### config.mk
export PLATFORM = ihp-sg13g2
export DESIGN_NAME = axis_rr_arbiter_flat
export DESIGN_NICKNAME = d
export VERILOG_FILES = /design/src/rtl/axis_arb_pkg.sv /design/src/rtl/axis_if.sv /design/src/rtl/rr_pick.sv /design/src/rtl/axis_rr_arbiter.sv /design/src/flat_wrapper.sv
export SDC_FILE = /design/constraint.sdc
export NUM_CORES = 1
export LEC_CHECK = 0
export BUFFER_PORTS_ARGS = -buffer_cell sg13g2_buf_4
export CAP_MARGIN = 10
export CORE_MARGIN = 30
export CORE_UTILIZATION = 35
export DETAILED_ROUTE_END_ITERATION = 10
export PLACE_DENSITY = 0.76
export SYNTH_ARGS = -nofsm -noshare
export SYNTH_HDL_FRONTEND = slang
export SYNTH_SLANG_ARGS = --single-unit
### constraint.sdc
create_clock -name aclk -period 1.8 [get_ports aclk]
set_input_delay 0.45 -clock aclk [delete_from_list [all_inputs] [get_ports aclk]]
set_output_delay 0.45 -clock aclk [all_outputs]
set_load 0.01 [all_outputs]
### src/rtl/axis_arb_pkg.sv
// rtl/axis_arb_pkg.sv - shared FSM state type and counter width for the stream arbiter
package axis_arb_pkg;

  typedef enum logic {
    ST_IDLE  = 1'b0,
    ST_GRANT = 1'b1
  } arb_state_e;

  localparam int PKT_CNT_W = 16;

endpackage

### src/rtl/axis_if.sv
// rtl/axis_if.sv - stream handshake bundle (tdata/tvalid/tready) with master and slave views
interface axis_if #(
  parameter int AXI_DATA_WIDTH = 32
);

  logic [AXI_DATA_WIDTH-1:0] tdata;
  logic                      tvalid;
  logic                      tready;

  modport m_axis (output tdata, output tvalid, input tready);
  modport s_axis (input tdata, input tvalid, output tready);

endinterface

### src/rtl/rr_pick.sv
// rtl/rr_pick.sv - first set request bit at or after a rotating pointer, modulo NUM_SRC
module rr_pick #(
  parameter int NUM_SRC = 4,
  parameter int IDX_W   = $clog2(NUM_SRC)
) (
  input  logic [NUM_SRC-1:0] req_i,
  input  logic [IDX_W-1:0]   rr_ptr_i,
  output logic               found_o,
  output logic [IDX_W-1:0]   index_o
);

  // Walk offsets from the farthest down to zero so the request nearest rr_ptr is the last write.
  always_comb begin
    int               cand;
    logic [IDX_W-1:0] cand_idx;
    found_o  = 1'b0;
    index_o  = '0;
    cand     = 0;
    cand_idx = '0;
    for (int off = NUM_SRC - 1; off >= 0; off--) begin
      cand = int'(rr_ptr_i) + off;
      if (cand >= NUM_SRC) begin
        cand = cand - NUM_SRC;
      end
      cand_idx = IDX_W'(cand);
      if (req_i[cand_idx]) begin
        found_o = 1'b1;
        index_o = cand_idx;
      end
    end
  end

endmodule

### src/rtl/axis_rr_arbiter.sv
// rtl/axis_rr_arbiter.sv - packet-granular round-robin merge of NUM_SRC streams onto one master stream
module axis_rr_arbiter
  import axis_arb_pkg::*;
#(
  parameter  int AXI_DATA_WIDTH = 32,
  parameter  int NUM_SRC        = 4,
  localparam int IDX_W          = $clog2(NUM_SRC)
) (
  input  logic                              aclk,
  input  logic                              areset,
  input  logic [NUM_SRC*AXI_DATA_WIDTH-1:0] s_tdata,
  input  logic [NUM_SRC-1:0]                s_tvalid,
  input  logic [NUM_SRC-1:0]                s_tlast,
  output logic [NUM_SRC-1:0]                s_tready,
  axis_if.m_axis                            m_axis,
  output logic                              m_tlast,
  output logic [IDX_W-1:0]                  grant_idx,
  output logic                              busy,
  output logic [PKT_CNT_W-1:0]              pkt_count
);

  arb_state_e                state_q, state_d;
  logic [IDX_W-1:0]          rr_ptr_q, rr_ptr_d;
  logic [IDX_W-1:0]          grant_idx_q, grant_idx_d;
  logic [PKT_CNT_W-1:0]      pkt_count_q, pkt_count_d;

  logic                      pick_found;
  logic [IDX_W-1:0]          pick_idx;
  logic [AXI_DATA_WIDTH-1:0] src_data [NUM_SRC];
  logic [AXI_DATA_WIDTH-1:0] mux_tdata;
  logic                      mux_tvalid;
  logic                      mux_tlast;

  rr_pick #(
    .NUM_SRC (NUM_SRC),
    .IDX_W   (IDX_W)
  ) u_rr_pick (
    .req_i    (s_tvalid),
    .rr_ptr_i (rr_ptr_q),
    .found_o  (pick_found),
    .index_o  (pick_idx)
  );

  // Unpack the flat source bus so the granted lane can be selected by index.
  always_comb begin
    for (int i = 0; i < NUM_SRC; i++) begin
      src_data[i] = s_tdata[i*AXI_DATA_WIDTH +: AXI_DATA_WIDTH];
    end
  end

  // Next-state and datapath mux; reset blanks the outputs at once so an abandoned packet leaks no beat.
  always_comb begin
    state_d     = state_q;
    rr_ptr_d    = rr_ptr_q;
    grant_idx_d = grant_idx_q;
    pkt_count_d = pkt_count_q;
    mux_tdata   = '0;
    mux_tvalid  = 1'b0;
    mux_tlast   = 1'b0;
    s_tready    = '0;
    case (state_q)
      ST_IDLE: begin
        if (pick_found) begin
          grant_idx_d = pick_idx;
          state_d     = ST_GRANT;
        end
      end
      ST_GRANT: begin
        if (!areset) begin
          mux_tdata             = src_data[grant_idx_q];
          mux_tvalid            = s_tvalid[grant_idx_q];
          mux_tlast             = s_tlast[grant_idx_q];
          s_tready[grant_idx_q] = m_axis.tready;
          if (mux_tvalid && m_axis.tready && mux_tlast) begin
            state_d     = ST_IDLE;
            pkt_count_d = pkt_count_q + 1'b1;
            if (grant_idx_q == IDX_W'(NUM_SRC - 1)) begin
              rr_ptr_d = '0;
            end else begin
              rr_ptr_d = grant_idx_q + 1'b1;
            end
          end
        end
      end
      default: state_d = ST_IDLE;
    endcase
  end

  // State, pointer, owner and packet counter registers.
  always_ff @(posedge aclk) begin
    if (areset) begin
      state_q     <= ST_IDLE;
      rr_ptr_q    <= '0;
      grant_idx_q <= '0;
      pkt_count_q <= '0;
    end else begin
      state_q     <= state_d;
      rr_ptr_q    <= rr_ptr_d;
      grant_idx_q <= grant_idx_d;
      pkt_count_q <= pkt_count_d;
    end
  end

  assign m_axis.tdata  = mux_tdata;
  assign m_axis.tvalid = mux_tvalid;
  assign m_tlast       = mux_tlast;
  assign grant_idx     = grant_idx_q;
  assign busy          = (state_q == ST_GRANT);
  assign pkt_count     = pkt_count_q;

endmodule
### src/flat_wrapper.sv
// flat-port wrapper written by rule: the top's interface ports become plain ports
module axis_rr_arbiter_flat import axis_arb_pkg::*;
#(
  parameter  int AXI_DATA_WIDTH = 32,
  parameter  int NUM_SRC        = 4,
  localparam int IDX_W          = $clog2(NUM_SRC)
)
  (aclk, areset, s_tdata, s_tvalid, s_tlast, s_tready, m_tlast, grant_idx, busy, pkt_count, m_axis_tdata, m_axis_tvalid, m_axis_tready);
  axis_if #(.AXI_DATA_WIDTH(AXI_DATA_WIDTH)) m_axis_i ();
  input  logic aclk;
  input  logic areset;
  input  logic [NUM_SRC*AXI_DATA_WIDTH-1:0] s_tdata;
  input  logic [NUM_SRC-1:0] s_tvalid;
  input  logic [NUM_SRC-1:0] s_tlast;
  output logic [NUM_SRC-1:0] s_tready;
  output logic m_tlast;
  output logic [IDX_W-1:0] grant_idx;
  output logic busy;
  output logic [PKT_CNT_W-1:0] pkt_count;
  output wire logic [$bits(m_axis_i.tdata)-1:0] m_axis_tdata;
  output wire logic [$bits(m_axis_i.tvalid)-1:0] m_axis_tvalid;
  input wire logic [$bits(m_axis_i.tready)-1:0] m_axis_tready;
  assign m_axis_tdata = m_axis_i.tdata;
  assign m_axis_tvalid = m_axis_i.tvalid;
  assign m_axis_i.tready = m_axis_tready;
  axis_rr_arbiter #(.AXI_DATA_WIDTH(AXI_DATA_WIDTH), .NUM_SRC(NUM_SRC)) u_core (.aclk(aclk), .areset(areset), .s_tdata(s_tdata), .s_tvalid(s_tvalid), .s_tlast(s_tlast), .s_tready(s_tready), .m_axis(m_axis_i), .m_tlast(m_tlast), .grant_idx(grant_idx), .busy(busy), .pkt_count(pkt_count));
endmodule
==> out/qor.tcl <==
set qor(run_status) {complete, no violations}
set qor(clock_tree_from_tritoncts) {done}
set qor(seq_area_sq_um) 1030
set qor(instances_no_fill) 427
set qor(timing.slew.headroom_pct) 86.1
set qor(tapcell.inserted) 0
set qor(grt_first_pass_wirelength_um) 22200
set qor(post-place-cells) 419
set qor(pre_cts_slack_ns) 0.240
set qor(synth_ff_type) {sg13g2_dfrbpq_1}
set qor(power.density_nw_per_um2) 192
set qor(gr-usage-all-layers_pct) 8.06
set qor(post_synthesis_register_bit_count) 21
set qor(ir_drop_uv) 1700
set qor(finalWeightedCongestion) 0.643
set qor(hold_class) {reg2reg}
set qor(power_total_mw) 1.31
set qor(crit_arrival_ns) 1.26
set qor(final.setup_skew_ns) 0.00169
set qor(cts-hold-fix-buffers) 0
set qor(die_width_um) 163
set qor(synth_cell_types) 26
set qor(drv.max_cap_violation_count) 0
set qor(cts_num_sinks) 21
set qor(totalWireLength_um) 16500
set qor(grt_setup_unrepaired) {no}
set qor(fillCellCount) 550
set qor(synthCells) 199
set qor(synth-warning-count) 1
set qor(synth_simple_gate_area_share_pct) 22.2
set qor(antenna_left) 0
set qor(nets) 565
set qor(yosys.area_share.xor_xnor_pct) 6.61
set qor(initial_core_util_pct) 35.6
set qor(worst_setup_slack_final_ns) 0.0875
set qor(finalCriticalPeriod_ns) 1.71
set qor(finalCoreUtilization_pct) 65.2
set qor(gr-total-overflow) 0
set qor(area_growth_syn_to_layout_pct) 82.9
set qor(die_y_um) 163
set qor(first_global_vias) 2452
set qor(cts.clk_slew.worst_paths_ns) 0.04
set qor(crit_path_end_kind) {primary output}
set qor(cts-buffers-inserted) 5
set qor(cts_repair_resize_count) 0
set qor(worstPathMaxFanout) 8
set qor(io_pins) 196
set qor(clockBufferDepth) 2
set qor(worst-slew-pin-transition_ns) 0.349
set qor(grt_antenna_before_repair) 0
set qor(dr_total_vias) 2325
set qor(drt_iter0_drc) 98
set qor(period_share_pct) 95.1
set qor(slew_violations) 0
set qor(synth.yosys.seq_area_share_pct) 27.5
set qor(post-cts-setup-buffer-count) 0
set qor(synth.mux.area_fraction_pct) 35.2
set qor(finalSetupTns_ns) 0
set qor(fanout_violations) 0
set qor(wl_metal4_um) 141
set qor(routedLengthmetal2_um) 6670
set qor(hold_depth) 2
set qor(max_freq_mhz) 584
set qor(final_layout_size_suffix_gt1_share_pct) 48.9
set qor(die_area_sq_um) 26700
set qor(place.detailed.hpwl_um) 15500
set qor(synth_comb_area_leader) {multiplexers}
set qor(wl_per_cell_um) 38.7
set qor(detailedRoute.firstPassIterationCount) 4
set qor(rows) 27
set qor(portBuffers) 195
set qor(hold_viol) 0
set qor(setup.worst_path.class) {reg2out}
set qor(synth.avg_cell_area_sq_um) 18.8
set qor(dr_wl_metal3_um) 9730
set qor(h-tree-depth) 2
set qor(core_area_sq_um) 10500
set qor(worst-endpoint-required_ns) 1.35
set qor(multi_input_area_sq_um) 2500
set qor(synth_compound_area_share_pct) 3.01
set qor(insertion_delay_to_the_later_sink_of_the_worst_skew_pair_ns) 0.19
set qor(num_antenna_cells) 0
set qor(r2r_cells) 7
set qor(timing.critical_path.from_type) {register}
set qor(route.detailed.vias_per_inst) 5.44
set qor(drc_violations_left) 0
set qor(finalSetupViolations) 0
set qor(grt_max_degree) 9
set qor(clk_root_buffer_cell) {sg13g2_buf_4}
set qor(synthesis.area_sq_um) 3740
set qor(cellLeakagePower_nw) 290
-- flip-flops by register name (all words and copies together), names as in the netlist --
signal            count
u_core.pkt_count     16
u_core.grant_idx      2
u_core.busy           1
u_core.rr_ptr_q       2
-- metal layers --
layer	vias up	share of wire [%]	global-route usage [%]
Metal1	1217	-	-
Metal2	1075	40	15.7
Metal3	33	59	16.2
Metal4	0	0.85	0.119
Metal5	-	0	0
-- final timing paths --
check,startpoint,end,slack [ns]
max,u_core.grant_idx[0],m_axis_tdata[31],0.09
max reg2reg,u_core.grant_idx[0],u_core.pkt_count[5],0.22
min reg2reg,u_core.pkt_count[2],u_core.pkt_count[2],0.35
min,u_core.pkt_count[2],u_core.pkt_count[2],0.35
-- layout make-up --
type                            count  share of cell area [%]
Timing Repair Buffer              218                    44.6
Multi-Input combinational cell    156                    36.6
Sequential cell                    21                    15.1
Tie cell                           21                    2.23
Clock buffer                        5                    1.06
Clock inverter                      3                   0.239
Inverter                            3                   0.239
-- cell families after synthesis --
| group | count (synthesis) |
|---|---|
| other | 1 |
| DFF | 21 |
| AOI/OAI and AO/OA | 12 |
| and+or+nand+nor | 92 |
| buffers and inverters | 21 |
| xor gates and xnor gates | 17 |
| muxes | 35 |
-- worst max-delay path, stage by stage, from the launching register on --
cell and delay (ns):
sg13g2_dfrbpq_1 0.33, sg13g2_buf_8 0.16, sg13g2_buf_4 0.16, sg13g2_mux4_1 0.24
sg13g2_and2_1 0.10, sg13g2_buf_4 0.09
-- stage by stage --
| step | cell area [sq um] | hold WS [ns] |
|---|---|---|
| after global routing | 6830 | 0.375 |
| after global placement | 6740 | 0.328 |
| after detailed placement | 6740 | 0.336 |
| after floorplan | 3880 | 0.305 |
| final | 6830 | 0.352 |
| after CTS | 6830 | 0.350 |
-- Yosys cell counts, types with 3 or more instances --
master	instances	area share (%)
sg13g2_nand2_1	7	1.4
sg13g2_buf_1	12	2.3
sg13g2_inv_1	3	0.44
sg13g2_nand3_1	8	1.9
sg13g2_nand4_1	4	1.2
sg13g2_nor2b_1	4	0.97
sg13g2_mux4_1	34	35
sg13g2_xor2_1	14	5.4
sg13g2_nor2_1	20	3.9
sg13g2_and4_1	3	1.2
sg13g2_dfrbpq_1	21	28
sg13g2_nor3_1	3	0.73
sg13g2_o21ai_1	7	1.7
sg13g2_and2_1	36	8.7
sg13g2_and3_1	4	1.4
sg13g2_xnor2_1	3	1.2
sg13g2_a21oi_1	4	0.97
-- report_power, final --
part | internal [mW] | switching (mW)
registers | 0.638 | 0.00820
logic | 0.315 | 0.140
clock network | 0.107 | 0.102
-- cells in the final DEF, fill, tap and decap left out, types with 6 or more instances in the layout --
cell type          n
sg13g2_nand3_1     8
sg13g2_inv_1       6
sg13g2_o21ai_1     7
sg13g2_mux4_1     34
sg13g2_nand2_1     7
sg13g2_buf_4     203
sg13g2_and2_1     36
sg13g2_xor2_1     14
sg13g2_buf_1      14
sg13g2_nor2_1     20
sg13g2_tiehi      21
sg13g2_dfrbpq_1   21
No activity file was read; power rests on OpenSTA's default activity.
